===== config.mk =====
export PLATFORM = ihp-sg13g2
export DESIGN_NAME = m_pool_arbiter
export DESIGN_NICKNAME = d
export VERILOG_FILES = /design/src/rtl/m_pool_arbiter.sv
export SDC_FILE = /design/constraint.sdc
export NUM_CORES = 1
export LEC_CHECK = 0
export ABC_AREA = 1
export BUFFER_PORTS_ARGS = -buffer_cell sg13g2_buf_2
export CAP_MARGIN = 20
export CORE_AREA = 20 20 83 86
export CTS_BUF_LIST = sg13g2_buf_4 sg13g2_buf_8
export DETAILED_ROUTE_END_ITERATION = 8
export DIE_AREA = 0 0 103 106
export HOLD_SLACK_MARGIN = 0.03
export PLACE_DENSITY = 0.81
export SYNTH_ARGS = -nofsm -noshare
export SYNTH_HDL_FRONTEND = slang
export SYNTH_SLANG_ARGS = --single-unit

===== constraint.sdc =====
create_clock -name clk -period 2.42 [get_ports clk]
set_input_delay 0.484 -clock clk [delete_from_list [all_inputs] [get_ports clk]]
set_output_delay 0.484 -clock clk [all_outputs]
set_load 0.02 [all_outputs]

===== src/rtl/m_pool_arbiter.sv =====
// Node-pool slot arbiter: round-robin alloc/free grants shared by N_REQ clients,
// with a registered occupancy count and full/empty/almost_full status decode.
module m_pool_arbiter #(
  parameter int N_REQ     = 4,
  parameter int N_BITS    = 4,
  parameter int CAPACITY  = 15,
  parameter int AF_THRESH = 12
) (
  input  logic              clk,
  input  logic              rst_n,
  input  logic [N_REQ-1:0]  alloc_req,
  input  logic [N_REQ-1:0]  free_req,
  output logic [N_REQ-1:0]  alloc_gnt,
  output logic [N_REQ-1:0]  free_gnt,
  output logic [N_BITS-1:0] occupancy,
  output logic              full,
  output logic              empty,
  output logic              almost_full
);

  localparam int PW = (N_REQ > 1) ? $clog2(N_REQ) : 1;

  logic [PW-1:0]     alloc_ptr_reg, alloc_ptr_next;
  logic [PW-1:0]     free_ptr_reg, free_ptr_next;
  logic [N_BITS-1:0] occ_reg, occ_next;
  logic              alloc_fire, free_fire;

  // First set request at or above ptr, wrapping modulo N_REQ.
  function automatic logic [N_REQ-1:0] rr_pick(input logic [N_REQ-1:0] req,
                                              input logic [PW-1:0]    ptr);
    logic [N_REQ-1:0] g;
    logic             found;
    logic [PW:0]      idx;
    g     = '0;
    found = 1'b0;
    for (int k = 0; k < N_REQ; k++) begin
      idx = {1'b0, ptr} + (PW+1)'(k);
      if (idx >= (PW+1)'(N_REQ)) idx = idx - (PW+1)'(N_REQ);
      if (!found && req[idx[PW-1:0]]) begin
        g[idx[PW-1:0]] = 1'b1;
        found          = 1'b1;
      end
    end
    return g;
  endfunction

  function automatic logic [PW-1:0] ptr_after(input logic [N_REQ-1:0] g,
                                              input logic [PW-1:0]    ptr);
    logic [PW-1:0] p;
    p = ptr;
    for (int i = 0; i < N_REQ; i++) begin
      if (g[i]) p = (i == N_REQ - 1) ? '0 : PW'(i + 1);
    end
    return p;
  endfunction

  // No bypass: a full pool never grants alloc, an empty pool never grants free,
  // so the counter cannot wrap.
  assign alloc_gnt = (rst_n && !full)  ? rr_pick(alloc_req, alloc_ptr_reg) : '0;
  assign free_gnt  = (rst_n && !empty) ? rr_pick(free_req, free_ptr_reg)   : '0;

  assign alloc_fire = |alloc_gnt;
  assign free_fire  = |free_gnt;

  always_comb begin
    alloc_ptr_next = ptr_after(alloc_gnt, alloc_ptr_reg);
    free_ptr_next  = ptr_after(free_gnt, free_ptr_reg);
    occ_next       = occ_reg;
    if (alloc_fire ^ free_fire) begin
      occ_next = alloc_fire ? occ_reg + N_BITS'(1) : occ_reg - N_BITS'(1);
    end
  end

  always_ff @(posedge clk or negedge rst_n) begin
    if (!rst_n) begin
      alloc_ptr_reg <= '0;
      free_ptr_reg  <= '0;
      occ_reg       <= '0;
    end else begin
      alloc_ptr_reg <= alloc_ptr_next;
      free_ptr_reg  <= free_ptr_next;
      occ_reg       <= occ_next;
    end
  end

  assign occupancy   = occ_reg;
  assign full        = (occ_reg == N_BITS'(CAPACITY));
  assign empty       = (occ_reg == '0);
  assign almost_full = (occ_reg >= N_BITS'(AF_THRESH));

endmodule


Word-level counts from Yosys, hierarchy flattened
Cells that the tools add are included.
{"block": "totals", "register_bits": 8, "inputBits": 10}
{"block": "op_classes", "add_sub_neg": 16, "magnitude_cmp": 25, "eq_ne": 1, "muxes": 65, "bitwise_logic": 7, "n_reduce_logical": 29}
{"operator": "$mux W4", "count": 11}
{"operator": "$mux W2", "count": 16}
{"operator": "$lt A2 B3 Y1 const B", "count": 8}
{"operator": "$or A4 B4 Y4", "count": 6}
{"operator": "$mux W1", "count": 22}
{"operator": "$ge A3 B3 Y1 const B", "count": 6}
{"operator": "$bmux W1 S2", "count": 8}
{"operator": "$demux W1 S2", "count": 8}
{"operator": "$ge A2 B1 Y1 const B", "count": 8}
{"operator": "$logic_and A1 B1 Y1", "count": 16}
{"operator": "$sub A2 B1 Y2 const B", "count": 8}
{"operator": "$add A2 B2 Y3 const B", "count": 4}
{"operator": "$logic_not A1 Y1", "count": 8}
{"operator": "$reduce_bool A4 Y1", "count": 2}
{"operator": "$reduce_or A4 Y1", "count": 2}
{"operator": "$add A2 B1 Y3 const B", "count": 2}
{"operator": "$ge A2 B3 Y1 const B", "count": 2}
{"operator": "$add A4 B1 Y4 const B", "count": 1}
{"operator": "$eq A4 B4 Y1 const B", "count": 1}
{"operator": "$ge A4 B4 Y1 const B", "count": 1}
{"operator": "$logic_not A4 Y1", "count": 1}
{"operator": "$sub A4 B1 Y4 const B", "count": 1}
{"operator": "$xor A1 B1 Y1", "count": 1}

Longest topological paths before layout
Gate-level depths: netlist of the first run.
{"block": "logic_depth", "depth_word": 19, "depth_mapped": 21, "mapped_depth_nobuf": 20}

Worst setup path before layout of the first run
Ideal clock, no wire load.
{"block": "synth_timing", "path_type": "input-to-reg", "startpoint": "in alloc_req[0]", "endpoint": "reg occ_reg[3] (netlist: occupancy[3])", "setup_ps": 118, "arrival_ps": 1776, "required_time_ps": 2302, "path_slack_ps": 526, "stages": 15, "path_buffers": 0, "path_cell_list": "nand2_1 -> nand2_1 -> nand2_1 -> nand2_2 -> nor2_1 -> nand3_1 -> nand2_1 -> nor2b_1 -> nor2b_1 -> nor2_2 -> nand2_2 -> inv_2 -> xnor2_1 -> nand2b_1 -> nor2b_2"}
{"block": "synth_between", "elab_chain_len": 15}
{"item": "start, declared", "line": "11", "rtl": "input logic [N_REQ-1:0] alloc_req,"}
{"item": "$bmux W1 S2", "line": "39", "rtl": "if (!found && req[idx[PW-1:0]]) begin"}
{"item": "$mux W1 (not written as such)", "line": "39"}
{"item": "$mux W1", "line": "39"}
{"item": "$logic_not A1 Y1", "line": "39"}
{"item": "$logic_and A1 B1 Y1", "line": "39"}
{"item": "$mux W1", "line": "39"}
{"item": "$logic_not A1 Y1", "line": "39"}
{"item": "$logic_and A1 B1 Y1", "line": "39"}
{"item": "$mux W1", "line": "39"}
{"item": "$logic_not A1 Y1", "line": "39"}
{"item": "$logic_and A1 B1 Y1", "line": "39"}
{"item": "$mux W4 *", "line": "39"}
{"item": "$mux W4 *", "line": "59", "rtl": "assign alloc_gnt = (rst_n && !full) ? rr_pick(alloc_req, alloc_ptr_reg) : '0;"}
{"item": "named net alloc_gnt[1]", "line": "13", "rtl": "output logic [N_REQ-1:0] alloc_gnt,"}
{"item": "$reduce_or A4 Y1 *", "line": "62", "rtl": "assign alloc_fire = |alloc_gnt;"}
{"item": "$mux W4 / $xor A1 B1 Y1 (equally long branches)", "line": "70, 69"}
{"item": "end signal, assigned", "line": "82", "rtl": "occ_reg <= occ_next;"}
{"item": "end, declared", "line": "25", "rtl": "logic [N_BITS-1:0] occ_reg, occ_next;"}
Mark *: on every way through the listed nets, which the timed path passes. The rest lies on a longest branch. The select of a mux whose other input is x is not followed.
A chain may end at the register's enable or synchronous reset.

Worst setup path in the final report of the first run
{"block": "layout_timing", "startpoint": "reg free_ptr_reg[0]", "endpoint": "out free_gnt[1]"}
{"block": "layout_between", "elab_chain_len": 15}
{"item": "start, declared", "line": "24", "rtl": "logic [PW-1:0] free_ptr_reg, free_ptr_next;"}
{"item": "start signal, assigned", "line": "81", "rtl": "free_ptr_reg <= free_ptr_next;"}
{"item": "parallel branches: the longest is 13 deep, another holds $add A2 B1 Y3"}
{"item": "$mux W4 *", "line": "39"}
{"item": "$mux W4 *", "line": "60", "rtl": "assign free_gnt = (rst_n && !empty) ? rr_pick(free_req, free_ptr_reg) : '0;"}
{"item": "end, declared", "line": "14", "rtl": "output logic [N_REQ-1:0] free_gnt,"}
Every way passes the cells marked *. The select of a mux whose other input is x is not followed.

==> results of run 1 <==
-- Yosys cell counts, types with 2 or more instances --
library cell / n
buf_8: 2
nor3_1: 3
xnor2_1: 6
inv_2: 3
dfrbpq_1: 8
nor2b_2: 3
inv_1: 21
a21oi_1: 6
nand2b_1: 3
nand3_1: 13
nand2_1: 56
nor2_2: 8
nand2_2: 10
o21ai_1: 10
nor2_1: 27
nor2b_1: 10
-- worst register-to-register path: stages, from the launching register on --
cell and delay [ns]:
dfrbpq_1 0.28, buf_1 0.17, nand2_1 0.07, o21ai_1 0.06, nand2_1 0.07, o21ai_1 0.09, nor2b_2 0.19, inv_1 0.06
nand2_2 0.03, nand3_1 0.08, nand3_1 0.06, and2_2 0.12, nor2_2 0.04, nand2b_2 0.04, xnor2_1 0.23, nand2b_1 0.13
nor2b_2 0.09
-- metal layers --
layer   track usage (%)  share of wire [%]  wire [um]
Metal5                0                  0          0
Metal4                0                1.6         59
Metal3            7.637                 42       1564
Metal2            13.38                 57       2141
-- worst paths after layout --
kind	from	end	slack [ns]	cells after the start
setup / recovery	free_ptr_reg[0]	free_gnt[1]	0.40	12
hold / removal	occupancy[2]	occupancy[2]	0.39	2
setup reg to reg	free_ptr_reg[0]	occupancy[3]	0.50	16
hold reg to reg	occupancy[2]	occupancy[2]	0.39	2
max in group asynchronous	rst_n	alloc_ptr_reg[1]	1.66	2
min in group asynchronous	rst_n	occupancy[1]	0.73	2
-- logic make-up after synthesis --
group / share of synthesized area [%]
compound gates: 8.295
buf+inv: 11.65
flops: 19.06
simple gates: 56.75
xor+xnor: 4.237
-- per-stage QoR --
| stage | instances | hold WS [ns] | setup slack (ns) |
|---|---|---|---|
| floorplan | 198 | 0.3597 | 0.5263 |
| global placement | 223 | 0.3544 | 0.4199 |
| detailed placement | 223 | 0.3744 | 0.3981 |
| CTS | 226 | 0.3824 | 0.4015 |
| global route | 226 | 0.4131 | 0.2407 |
| finish | 226 | 0.3870 | 0.4016 |
-- final cells by class --
| cell class | instances | area [um^2] |
|---|---|---|
| multi-input combinational | 162 | 1424 |
| fill | 256 | 1520 |
| inverter | 25 | 147.0 |
| timing repair buffer | 28 | 246.8 |
| clock buffer | 3 | 43.55 |
| sequential | 8 | 391.9 |
==> run summary, run 1 <==
Outcome: complete, no violations
Skew final: 0.0004947 ns
Top Ports: 25
Area leader, netlist: nand2_1
Vias in the first global route: 1170
Max-fanout violation count: 0
Number of buffers created by CTS: 3
Hold Crit Class: reg -> reg
First-pass GRT wire length: 6350 um
FP Rows: 16
Yosys cell types: 25
Post-Syn Area: 2056 um^2
Syn-to-layout area delta: 9.620%
Fin. Hold Viols: 0
Crit path required time: 1.94 ns
Synth warn: 1
Chip Height: 106 um
Grt total ovfl: 0
Post-synth top area share: 19.77%
CP Data Arrival Time: 1.53 ns
Fmax: 0.4954 GHz
Full die area: 10920 um^2
Initial DRT Pass Iterations: 4
Core region area: 3774 um^2
DP HPWL: 3131 um
Mapped Cells: 198
Commonest non-fill, non-tap cell in the layout: nand2_1
Synth area leaders: nand2_1 20%, dfrbpq_1 19%, nor2_1 9.5%
Fin crit period: 2.018 ns
Routed vias: 1189
CTS H-tree depth: 1
Drt via density: 5.261
CP peak stage delay: 0.28 ns
Slew HR: 89.22%
Most frequent cells in the layout: 56 x nand2_1, 27 x nor2_1, 24 x buf_2
CTS tree: built
Top FF cell, synth: dfrbpq_1
Initial Util: 54.47%
Hold Buf Count CTS: 0
Clk sinks: 8
Post-route cell area: 2253 um^2
RSZ-0062 raised after global routing: no
GRT Total Usage: 5.038%
CP delay by family, top: simple AND/OR/NAND/NOR gates
Syn nets: 208
Placed inst area: 2210 um^2
Core Util, Final: 59.71%
Die Wd: 103 um
Post-CTS Setup Bufs: 0
Input/output buffers: 24
Post-route DRC: 0
Worst skew pair latency: 0.16 ns
Syn Area/Cell: 10.38 um^2
Sequential share of the synthesized area: 19.06%
Critical path launch point type: flip-flop
Synthesis-stage register bit count: 8
Crit-path cells: buf_1 > nand2_1 > o21ai_1 > nand2_1 > o21ai_1 > nor2b_2 > inv_1 > nand2_2 > nand3_1 > nand3_1 > and2_2 > buf_2
N_diodes: 0
CP max FO: 8
Crit share post-route: 83.41%
Max reg flops: 4
Slew @ Worst Pin: 0.2702 ns
Largest net degree at the start of global routing: 9
Setup Crit Path Kind: reg -> out
Max-slew violations: 0
PostCTS Resize Cnt: 0
WL/cell: 16.66 um
Setup violators final: 0
Placer Congestion: 0.5414
Final WL: 3765 um
Number of antenna violations at the first check in global routing: 0
Iter 0 DRT Violations: 50
Largest buffer count on any clock path: 2
TNS Setup: 0 ns
Tapcell Cnt: 0
Root Driver: buf_4
Slowest cell on crit path: dfrbpq_1
Worst Path Buf+Inv: 3
Final ANT Viol Nets: 0
Clock transition at path regs: 0.03 ns
Share of layout cells above drive strength 1: 24.78%
Max cap viols: 0
CP endpoint kind: output pin
# nets final: 238
Power of run 1 is left out: the tool's default activity adds up to more than one toggle a clock period on the data nets, which glitch-free logic cannot reach.
==> inputs of run 2 (changes only) <==
CORE_AREA = default   (was 20 20 83 86)
CORE_MARGIN = 20   (was default)
CORE_UTILIZATION = 53   (was default)
DIE_AREA = default   (was 0 0 103 106)
PLACE_DENSITY = 0.85   (was 0.81)
clock period = 1.7 ns   (was 2.42 ns; I/O delays follow)
==> run 2 against run 1 <==
  * The run now ends with negative setup slack unresolved
  * Utilization rose by 25 points
  * Via count rose by 46%
  * Register-to-register slack got worse by 0.66 ns
  * Sequential cell count did not move
==> run summary, run 2 (synthesis gave the netlist of run 1 again) <==
Slew HR: 90.40% (+1.2 points)
Fin crit period: 1.864 ns
Largest net degree at the start of global routing: 9 (unchanged)
GRT Total Usage: 7.219% (+2.2 points)
Dpl cells: 253 (+13%)
Max reg flops: 4 (unchanged)
Fmax: 0.5364 GHz
CP endpoint kind: flip-flop
Root Driver: buf_4
Die Wd: 102.3 um (-0.70%)
Chip Height: 102.3 um (-3.5%)
Post-route DRC: 0 (unchanged)
Clock transition at path regs: 0.04 ns (about the same)
TNS Setup: -1.399 ns (-1.399 ns)
FP Rows: 15 (-1)
DP HPWL: 3520 um (+12%)
# nets final: 301 (+26%)
Final WL: 6578 um (+75%)
Final critical-path setup slack: -0.1642 ns (-0.5657 ns)
Worst skew pair latency: 0.17 ns (about the same)
CTS tree: built
CP Data Arrival Time: 1.91 ns (+0.38 ns)
N_diodes: 0 (unchanged)
Post-route insts no fill: 289 (+28%)
Max cap viols: 0 (unchanged)
Fin. Hold Viols: 0 (unchanged)
Crit share post-route: 109.7%
Routed wl Metal3: 2372 um (+52%)
Routed vias: 1741 (+46%)
Vias in the first global route: 1452 (+24%)
Tapcell Cnt: 0 (unchanged)
Largest buffer count on any clock path: 2 (unchanged)
Max-slew violations: 0 (unchanged)
Initial DRT Pass Iterations: 4 (unchanged)
First-pass GRT wire length: 8604 um (+35%)
CP max FO: 8 (unchanged)
Critical path launch point type: flip-flop
Placer Congestion: 0.5057 (-6.6%)
Failing checks: negative setup slack
Metal2 WL: 3121 um (+46%)
Hold Crit Class: reg -> reg
WL/cell: 22.76 um (+37%)
CTS H-tree depth: 1 (unchanged)
RSZ-0062 raised after global routing: yes
Grt total ovfl: 0 (unchanged)
Drt via density: 6.024 (+15%)
Number of antenna violations at the first check in global routing: 0 (unchanged)
Final ANT Viol Nets: 0 (unchanged)
Setup Crit Path Kind: reg -> reg
Full die area: 10460 um^2 (-4.2%)
Max-fanout violation count: 0 (unchanged)
Core region area: 3511 um^2 (-7.0%)
Slew @ Worst Pin: 0.2408 ns (-0.02943 ns)
Skew final: 0.003383 ns (+0.002888 ns)
Share of layout cells above drive strength 1: 35.29% (+11 points)
Initial Util: 58.55% (+4.1 points)
Outcome: complete, but fails checks
Iter 0 DRT Violations: 214 (+330%)
Metal4 wire length: 1082 um (+1700%)
Input/output buffers: 24 (unchanged)
Hold Buf Count CTS: 0 (unchanged)
Crit path required time: 1.75 ns (-0.19 ns)
Most frequent cells in the layout: 50 x buf_1, 47 x nand2_1, 32 x buf_2
Syn-to-layout area delta: 44.57%
Commonest non-fill, non-tap cell in the layout: buf_1
Number of buffers created by CTS: 3 (unchanged)
Clk sinks: 8 (unchanged)
Top Ports: 25 (unchanged)
Setup violators final: 14 (+14)
[run 2: cell count changes in the layout (fill, tap and decap cells not counted), moves of 3 or more]
cell,before,now
nand2_2,10,19
nor2_1,27,20
nor2_2,8,15
buf_1,4,50
inv_4,1,4
dfrbpq_2,0,4
dfrbpq_1,8,4
inv_1,21,16
nand2_1,56,47
buf_2,24,32
buf_8,0,9
[run 2: through the flow]
stage	worst slack, ns	hold slack, ns	util [%]	cell area, um^2
after floorplan	0.002266	0.3598	-	2067
after global routing	-0.2803	0.3891	84.65	2972
after detailed placement	-0.1298	0.3554	69.61	2444
final	-0.1642	0.3759	84.65	2972
after global placement	-0.04725	0.3403	69.61	2444
after CTS	-0.07304	0.3665	77.31	2714
[run 2: critical path, cell delays in order, from the launching register on]
cell and delay, ns:
dfrbpq_2 0.25, inv_4 0.07, nand2_1 0.06, nand2_1 0.09, nand2_1 0.08, nand2_2 0.09, nor2_2 0.14, buf_1 0.11
nand3_1 0.09, nand2_1 0.06, nor2_1 0.04, nor2_2 0.05, nor2_1 0.05, nand2_2 0.07, buf_1 0.11, xnor2_1 0.10
nand3_1 0.13, nand2_2 0.06, nor2b_2 0.04, nor2b_2 0.05
[run 2: area by class of cell]
| class | instances | area (um^2) |
|---|---|---|
| multi-input cells | 162 | 1497 |
| repair buffers | 91 | 865.5 |
| fillers | 117 | 538.9 |
| flip-flops and latches | 8 | 399.2 |
| inverters | 25 | 166.9 |
| clock buffers | 3 | 43.55 |
[run 2: timing repair]
action	CTS	global route
pin swaps	11	24
setup endpoints to repair	12	14
resized for setup	16	37
setup buffers	19	15
[run 2: routing by layer]
layer | vias to the layer above | GRT usage, % | share of wire [%]
Metal5 | - | 0 | 0.015
Metal4 | 2 | 0.5980 | 16
Metal3 | 148 | 8.858 | 36
Metal2 | 793 | 21.21 | 47
Metal1 | 798 | - | -
[run 2: final timing paths]
kind | start | end | slack [ns] | cells past startpoint
max reg2reg | alloc_ptr_reg[0] | occupancy[3] | -0.16 | 19
min in group asynchronous | rst_n | free_ptr_reg[1] | 0.60 | 2
max | alloc_ptr_reg[0] | occupancy[3] | -0.16 | 19
max in group asynchronous | rst_n | alloc_ptr_reg[0] | 1.07 | 2
min reg2reg | occupancy[2] | occupancy[2] | 0.38 | 2
min | occupancy[2] | occupancy[2] | 0.38 | 2
Power of run 2 is left out for the same reason.
==> inputs of run 3 (changes only) <==
RECOVER_POWER = 50   (was default)
==> run 3 against run 2 <==
  * Global-route usage stayed put
  * Count of clock-buffer cells in the layout stayed put
  * Largest cell class unchanged
  * Worst setup slack worse by 0.0038 ns
  * Wire length is 0.32% higher
  * The run still ends with negative setup slack unresolved
  * Register-to-register slack hardly changed
  * Critical path depth stayed put
==> run summary, run 3 (synthesis gave the netlist of run 1 again) <==
RSZ-0062 raised after global routing: yes
FP Rows: 15 (unchanged)
DP HPWL: 3520 um (unchanged)
CP delay by family, top: simple AND/OR/NAND/NOR gates
Clock transition at path regs: 0.04 ns (about the same)
Final ANT Viol Nets: 0 (unchanged)
Iter 0 DRT Violations: 207 (-3.3%)
First-pass GRT wire length: 8604 um (unchanged)
Fin crit period: 1.868 ns (+0.003778 ns)
Initial Util: 58.55% (unchanged)
Most frequent cells in the layout: 51 x buf_1, 47 x nand2_1, 31 x buf_2
Worst setup startpoint: alloc_ptr_reg[0]
Dpl cells: 253 (unchanged)
Failing checks: negative setup slack
Max cap viols: 0 (unchanged)
Max reg flops: 4 (unchanged)
Largest buffer count on any clock path: 2 (unchanged)
Fmax: 0.5353 GHz (-0.20%)
GRT Total Usage: 7.219% (unchanged)
Vias in the first global route: 1452 (unchanged)
FF-to-FF Start: alloc_ptr_reg[0]
Top Ports: 25 (unchanged)
Grt Metal2 use: 21.21% (unchanged)
Number of antenna violations at the first check in global routing: 0 (unchanged)
Hold Buf Count CTS: 0 (unchanged)
Post-route insts no fill: 289 (unchanged)
Slew HR: 90.38% (about the same)
Core Util, Final: 84.60% (about the same)
Metal3 GRT Util: 8.858% (unchanged)
CP max FO: 8 (unchanged)
Slowest cell on crit path: dfrbpq_2
Largest net degree at the start of global routing: 9 (unchanged)
Skew final: 0.003927 ns (+0.0005437 ns)
Root Driver: buf_4
Routed vias: 1765 (+1.4%)
Worst Path Buf+Inv: 3 (unchanged)
CP endpoint kind: flip-flop
Crit path required time: 1.75 ns (about the same)
Drt via density: 6.107 (+1.4%)
CP peak stage delay: 0.25 ns (about the same)
Final critical-path setup slack: -0.1679 ns (-0.003778 ns)
N_diodes: 0 (unchanged)
Fill cells: 118 (+0.85%)
Placed inst area: 2444 um^2 (unchanged)
Hold Crit Class: reg -> reg
Fin. Hold Viols: 0 (unchanged)
Setup violators final: 14 (unchanged)
Grt total ovfl: 0 (unchanged)
Clk sinks: 8 (unchanged)
Core region area: 3511 um^2 (unchanged)
Full die area: 10460 um^2 (unchanged)
Slew @ Worst Pin: 0.2412 ns (+0.0004046 ns)
Busiest layer in global routing: Metal2
R2R Setup Slk: -0.17 ns (about the same)
Crit path top cell by count: nand2_1
Crit-path cells: inv_4 > nand2_1 > nand2_1 > nand2_1 > nand2_2 > nor2_2 > buf_1 > nand3_1 > nand2_1 > nor2_1 > nor2_2 > nor2_1 > nand2_2 > buf_1 > xnor2_1 > nand3_1 > nand2_2 > nor2b_2 > nor2b_2
Die Wd: 102.3 um (unchanged)
Tapcell Cnt: 0 (unchanged)
Input/output buffers: 24 (unchanged)
# nets final: 301 (unchanged)
Critical path launch point type: flip-flop
WL/cell: 22.83 um (+0.32%)
Chip Height: 102.3 um (unchanged)
Worst skew pair latency: 0.17 ns (about the same)
Post-route DRC: 0 (unchanged)
CP Data Arrival Time: 1.92 ns (about the same)
Setup Crit Path Kind: reg -> reg
Final WL: 6599 um (+0.32%)
Share of layout cells above drive strength 1: 34.95% (-0.35 points)
CTS tree: built
Max-slew violations: 0 (unchanged)
DP Worst Slack: -0.1298 ns (unchanged)
Outcome: complete, but fails checks
Grt Metal4 use: 0.5980% (unchanged)
CTS H-tree depth: 1 (unchanged)
Initial DRT Pass Iterations: 4 (unchanged)
Syn-to-layout area delta: 44.48% (about the same)
Post-route cell area: 2970 um^2 (about the same)
Number of buffers created by CTS: 3 (unchanged)
Min-delay src: occupancy[2]
Max-fanout violation count: 0 (unchanged)
Commonest non-fill, non-tap cell in the layout: buf_1
Placer Congestion: 0.5057 (unchanged)
Crit share post-route: 109.9% (+0.22 points)
## run 3: cell count changes in the layout (fill, tap and decap cells not counted)
cell   delta
buf_2     -1
buf_1     +1
## run 3: final timing paths
check	depth (start not counted)	endpoint
max reg2reg	19	occupancy[3]
max	19	occupancy[3]
min reg2reg	2	occupancy[2]
max in group asynchronous	2	alloc_ptr_reg[0]
min	2	occupancy[2]
min in group asynchronous	2	free_ptr_reg[1]
## run 3: what timing repair did
item,CTS,global route
setup buffers,19,15
resized for setup,16,37
pin swaps,11,24
gates cloned,0,0
setup endpoints to repair,12,14
## run 3: layer usage
| layer | vias up | routed length [um] |
|---|---|---|
| Metal1 | 800 | - |
| Metal2 | 808 | 3101 |
| Metal3 | 155 | 2406 |
| Metal4 | 2 | 1088 |
| Metal5 | - | 1 |
## run 3: metrics by stage
step | hold slack [ns] | setup TNS, ns
after global routing | 0.3891 | -2.678
after global placement | 0.3403 | -0.1651
after floorplan | 0.3598 | 0
final | 0.3769 | -1.451
after detailed placement | 0.3554 | -0.6127
after CTS | 0.3665 | -0.3987
## run 3: worst register-to-register path: cells and delay by family, from the launching register on
kind	cells	stage delay, ns
xor gates and xnor gates	1	0.10
and+or+nand+nor	15	1.12
buffers and inverters	3	0.30
DFF	1	0.25
## run 3: layout make-up
type / count / area [um^2] / area share [%]
repair buffers: 91 / 863.7 / 29.08
inverters: 25 / 166.9 / 5.620
flip-flops and latches: 8 / 399.2 / 13.44
clock buffers: 3 / 43.55 / 1.466
multi-input cells: 162 / 1497 / 50.40
Power of run 3 is left out for the same reason.
